==> src/rtl/spin_rate_ctrl.sv <==
// Speed-selectable step generator for a segment-spin animation, with
// debounced run/pause and direction pushbuttons.
module spin_rate_ctrl #(
    parameter int BASE_DIV  = 50_000_000,
    parameter int DB_CYCLES = 1_000_000
) (
    input  logic       clk,
    input  logic       rst,
    input  logic       btn_run,
    input  logic       btn_dir,
    input  logic [1:0] spd,
    output logic       step,
    output logic       dir,
    output logic       running
);

    localparam int PW = $clog2(BASE_DIV);
    localparam int DW = $clog2(DB_CYCLES);
    localparam logic [DW-1:0] DB_LAST = DW'(DB_CYCLES - 1);

    localparam logic [0:0] ST_PAUSE = 1'b0;
    localparam logic [0:0] ST_RUN   = 1'b1;

    logic [1:0]    btn_raw;
    logic [1:0]    press;
    logic [0:0]    state_reg;
    logic          dir_reg;
    logic          step_reg;
    logic [PW-1:0] pcnt_reg;
    logic [31:0]   period_full;
    logic [PW-1:0] period_m1;

    assign btn_raw = {btn_dir, btn_run};

    // Bit 0 = run button, bit 1 = direction button.
    genvar gi;
    generate
        for (gi = 0; gi < 2; gi++) begin : g_btn
            logic          sync1_reg;
            logic          sync2_reg;
            logic          acc_reg;
            logic          acc_prev_reg;
            logic [DW-1:0] cnt_reg;

            always_ff @(posedge clk) begin
                if (rst) begin
                    sync1_reg    <= 1'b1;
                    sync2_reg    <= 1'b1;
                    acc_reg      <= 1'b1;
                    acc_prev_reg <= 1'b1;
                    cnt_reg      <= '0;
                end else begin
                    sync1_reg    <= btn_raw[gi];
                    sync2_reg    <= sync1_reg;
                    acc_prev_reg <= acc_reg;
                    if (sync2_reg != acc_reg) begin
                        if (cnt_reg == DB_LAST) begin
                            acc_reg <= sync2_reg;
                            cnt_reg <= '0;
                        end else begin
                            cnt_reg <= cnt_reg + 1'b1;
                        end
                    end else begin
                        cnt_reg <= '0;
                    end
                end
            end

            // Press = accepted level falling; release produces nothing.
            assign press[gi] = acc_prev_reg & ~acc_reg;
        end
    endgenerate

    always_ff @(posedge clk) begin
        if (rst) begin
            state_reg <= ST_RUN;
            dir_reg   <= 1'b0;
        end else begin
            if (press[0]) begin
                case (state_reg)
                    ST_RUN:  state_reg <= ST_PAUSE;
                    default: state_reg <= ST_RUN;
                endcase
            end
            if (press[1]) begin
                dir_reg <= ~dir_reg;
            end
        end
    end

    assign period_full = 32'(BASE_DIV) >> spd;
    assign period_m1   = PW'(period_full - 32'd1);

    // >= rather than == so a sudden shorter period wraps immediately.
    always_ff @(posedge clk) begin
        if (rst) begin
            pcnt_reg <= '0;
            step_reg <= 1'b0;
        end else if (state_reg == ST_RUN) begin
            if (pcnt_reg >= period_m1) begin
                pcnt_reg <= '0;
                step_reg <= 1'b1;
            end else begin
                pcnt_reg <= pcnt_reg + 1'b1;
                step_reg <= 1'b0;
            end
        end else begin
            step_reg <= 1'b0;
        end
    end

    assign step    = step_reg;
    assign dir     = dir_reg;
    assign running = (state_reg == ST_RUN);

endmodule

==> config.mk <==
export PLATFORM = asap7
export DESIGN_NAME = spin_rate_ctrl
export DESIGN_NICKNAME = d
export VERILOG_FILES = /design/src/rtl/spin_rate_ctrl.sv
export SDC_FILE = /design/constraint.sdc
export NUM_CORES = 1
export LEC_CHECK = 0
export BUFFER_PORTS_ARGS = -buffer_cell BUFx2_ASAP7_75t_R
export CAP_MARGIN = 20
export CORE_UTILIZATION = 30
export CORNER = BC
export CTS_CLUSTER_SIZE = 12
export DETAILED_ROUTE_END_ITERATION = 10
export PLACE_DENSITY = 0.54
export SETUP_SLACK_MARGIN = 15.0
export SYNTH_ARGS = -nofsm -noshare
export SYNTH_HDL_FRONTEND = slang
export SYNTH_SLANG_ARGS = --single-unit
==> constraint.sdc <==
# times in ps, capacitances in fF
create_clock -name clk -period 370 [get_ports clk]
set_clock_uncertainty 5 [all_clocks]
set_input_delay 92.5 -clock clk [delete_from_list [all_inputs] [get_ports clk]]
set_output_delay 92.5 -clock clk [all_outputs]
set_load 1 [all_outputs]
-- Yosys cells after proc, flatten, opt, wreduce, memory -nomap -nowiden
Index checks and enable logic that the tools add are counted.
- add/sub/neg operators: 4
- magnitude comparators: 1
- equality and inequality tests: 4
- shift operators: 1
- muxes and demuxes: 3
- bitwise operators: 8
- reduce and logical (&&, ||, !) cells: 5
- operators by type and width (operator ; number):
    20-bit by 1-bit adder with 20-bit output, second input constant ; 2
    20-bit == test, second input constant ; 2
    26-bit by 1-bit adder with 26-bit output, second input constant ; 1
    26-bit >= comparator ; 1
    26-bit two-way mux ; 1
    26-bit by 2-bit >> shifter with 26-bit output, first input constant ; 1
    26-bit by 1-bit subtractor with 26-bit output, second input constant ; 1
    1-bit NOT ; 6
    3-bit OR reduction ; 2
    2-bit AND reduction ; 2
    1-bit bitwise AND ; 2
    1-bit two-way mux ; 2
    1-bit != test ; 2
    2-bit OR reduction ; 1
- register bits after elaboration: 77
- bits of input ports: 6
- output and inout bits: 3
- logic and storage cells: 40

-- Depth between registers and ports, before layout
- depth in word-level cells: 4
- depth in mapped cells: 10
- gate-level depth less buffers: 7

-- Worst setup path before layout
OpenSTA, ideal clock, no wires.
- path kind: input -> register
- start point: in spd[0]
- end point: reg pcnt_reg[24]
- arrival: 310.4 ps
- setup slack: 48.3 ps
- stages: 10
- path buffers: 3
- cell sequence: BUFx2 INVx1 AND5x1 OAI21x1 AND2x2 OR5x1 OA211x2 BUFx2 BUFx2 AND2x2
- word-level cells in the longest chain between the ends: 4
- RTL lines (element ; line ; source):
    start: declaration ; 11 ; input logic [1:0] spd,
    26-bit by 2-bit >> shifter with 26-bit output ; 91 ; assign period_full = 32'(BASE_DIV) >> spd;
    26-bit by 1-bit subtractor with 26-bit output ; 92 ; assign period_m1 = PW'(period_full - 32'd1);
    26-bit >= comparator ; 100 ; if (pcnt_reg >= period_m1) begin
    26-bit two-way mux ; 100 ;
    end signal: assignment ; 104 ; pcnt_reg <= pcnt_reg + 1'b1;
    end: declaration ; 29 ; logic [PW-1:0] pcnt_reg;
Every way passes these cells.
A chain may end at the register's enable or synchronous reset.

==> impl_metrics.ini <==
[die]
start_util_pct = 30.7
ios = 9
placement_rows = 48
die_height_um = 15.2
floorplan.core_area_um2 = 170
dieArea_um2 = 231
width_of_the_chip_um = 15.2

[finish]
final_layout_size_suffix_gt1_share_pct = 27.9
layout_common_cells = DFFHQNx1, AND3x1, NAND2x1, OR3x1, AND2x2
layout_commonest_cell = DFFHQNx1
post_layout_nonfiller_instances = 494
largest_register_ff_count = 40
area_delta_synth_final_pct = 9.45
design.final.nets = 400
num_antenna_cells = 0

[yosys]
ys.warnings.count = 1
synth_top_area_share_pct = 43.1
synthDominantAreaCellType = DFFHQNx1
synth_seq_cells = 77
synthesis.instances = 386
register_area_share_after_synthesis_pct = 43.1
syn_area_um2 = 52.2
synth.top_cells.by_area = DFFHQNx1, AND3x1, NAND2x1, OAI21x1, XOR2x2
synth_ff_type = DFFHQNx1
syn_area_per_cell_um2 = 0.135
synth_cell_types = 33
syn-num-nets = 392
postSynth.asyncResetShare_pct = 0

[grt]
first_global_vias = 2965
grt_start_max_net_pins = 20
gr-total-overflow = 0
grtUsageTotal_pct = 4.41
grt_first_pass_wirelength_mm = 1.32

[worst_setup_path]
cp.required_ps = 404
worst-path-max-fanout = 9
rr_worst_depth = 7
worst_r2r_endpoint = pcnt_reg[24]
critPathKind = flop to flop
worst_ep_arrival_time_ps = 336
reg2reg_slack_ps = 68
timing.rr.start = running
critPathLaunchType = flop
worst_setup_path_end_kind = flop

[placement]
placedCellCount = 479
hpwl_um = 565
place_congestion = 0.530
port_buffers = 8
dp_worst_setup_slack_ps = 34.7

[power_and_ir_drop]
power.ir.vdd_worst_mv = 2.63
leakage_nw = 35.6
power_per_cell_area_nw_per_um2 = 10600

[timing]
fin_setup_tns_ps = 0
timing.final.crit_period_ps = 302
max_slew.worst_pin.slew_ps = 95.5
finalHoldViolations = 0
final.period_utilization_pct = 81.6
finalMaxSlewViolations = 0
timing.slew.headroom_pct = 70.2
fin_hold_ws_ps = 24.1
grt_setup_unrepaired = no
final.setup.worst_slack_ps = 68.2
finalSetupViolCount = 0
fmax_mhz = 3310

[route]
mean_number_of_vias_per_cell = 6.56
drt-pass1-iter-count = 4
wl_per_cell_um = 1.62
drt.antenna.violating_nets = 0
m2Wirelength_um = 375
routed-via-count = 3243
route.final.wire_length_um = 798
first_iter_violations = 37
m4WireLength_um = 38
drt_drc_violations_left = 0
m3WireLength_um = 356

[min_path]
whs_endpoint = g_btn[1].sync2_reg
hold_path.class = flop to flop
hold_start = g_btn[1].sync1_reg
timing.hold.worst_path_depth = 1

[clocking]
clockRootBuffer = BUFx4
cts_made_buffers = 9
post-cts-setup-buffers = 0
cts_hold_buf = 0
cts.path.max_buffers = 2
clock_tree_from_tritoncts = built
cts_clk_pin_slew_worst_paths_ps = 18
clk-insertion-delay-late_ps = 49
post_cts_resized = 0
cts_max_level = 3
cts_num_sinks = 77

[flow_run]
cap_violations = 0

[run_status]
status = finished clean
## worst max-delay path, stage by stage (launching register included)
cell and delay [ps]:
DFFHQNx1 62, OR5x1 50, OR4x1 44, OR3x1 29, OR4x1 35, OR3x1 29, XNOR2x2 23, AND2x2 14
## cell usage after synthesis, types with 2 or more instances
master,instances
OA21x2,7
AO21x1,11
XNOR2x2,6
OAI21x1,22
XOR2x2,16
OR2x4,2
OA211x2,6
NAND2x1,33
INVx1,25
NOR2x1,6
OR2x2,17
DFFHQNx1,77
AND3x1,44
OR5x1,6
OR3x4,2
BUFx2,12
OR3x1,29
AND4x1,10
AND2x2,26
AND5x1,4
OR4x1,11
AO221x1,2
AOI21x1,2
## where the power goes
part / switching (mW) / internal (mW) / total (mW)
sequential: 0.00216 / 0.314 / 0.316
combinational: 0.00995 / 0.00813 / 0.0181
clock: 0.116 / 0.153 / 0.269
## logic make-up (layout without fill, tap and decap cells)
group                     count (synthesis)  in the layout  synth area share (%)
DFF                                      77             77                  43.1
and+or+nand+nor                         194            194                  34.3
buffers and inverters                    38             50                  3.94
AOI/OAI and AO/OA                        54             54                  11.6
xor gates and xnor gates                 23             23                  7.10
## metrics by stage
stage | util [%] | total power, mW | area (µm²)
floorplan | - | 0.344 | 52.2
global placement | 32.2 | 0.346 | 54.8
detailed placement | 32.2 | 0.346 | 54.8
CTS | 33.6 | 0.608 | 57.1
global route | 33.6 | 0.616 | 57.1
finish | 33.6 | 0.603 | 57.1
## worst max path at each step
stage,end,cells after the start,slack [ps],start
global placement,pcnt_reg[17],8,38,spd[1]
floorplan,pcnt_reg[24],10,48,spd[0]
finish,pcnt_reg[24],7,68,running
CTS,pcnt_reg[24],7,68,running
global route,pcnt_reg[17],8,60,running
detailed placement,pcnt_reg[17],8,35,spd[1]
## metal layers
layer  track usage [%]  vias to the layer above  part of all wire, %
M3                7.87                       99                   45
M1                   -                     1362                    -
M4                1.29                       23                  4.8
M7                   0                        -                    0
M5                2.23                        0                  3.4
M6                   0                        0                    0
M2                10.3                     1759                   47
## cell type report
| type | count | area, µm² |
|---|---|---|
| fill | 764 | 113 |
| multi-input combinational | 271 | 27.6 |
| sequential | 77 | 22.5 |
| tap | 96 | 2.80 |
| clock buffer | 12 | 2.03 |
| inverter | 25 | 1.09 |
| timing repair buffer | 10 | 0.816 |
| clock inverter | 3 | 0.248 |
No activity file was read; power rests on OpenSTA's default activity.
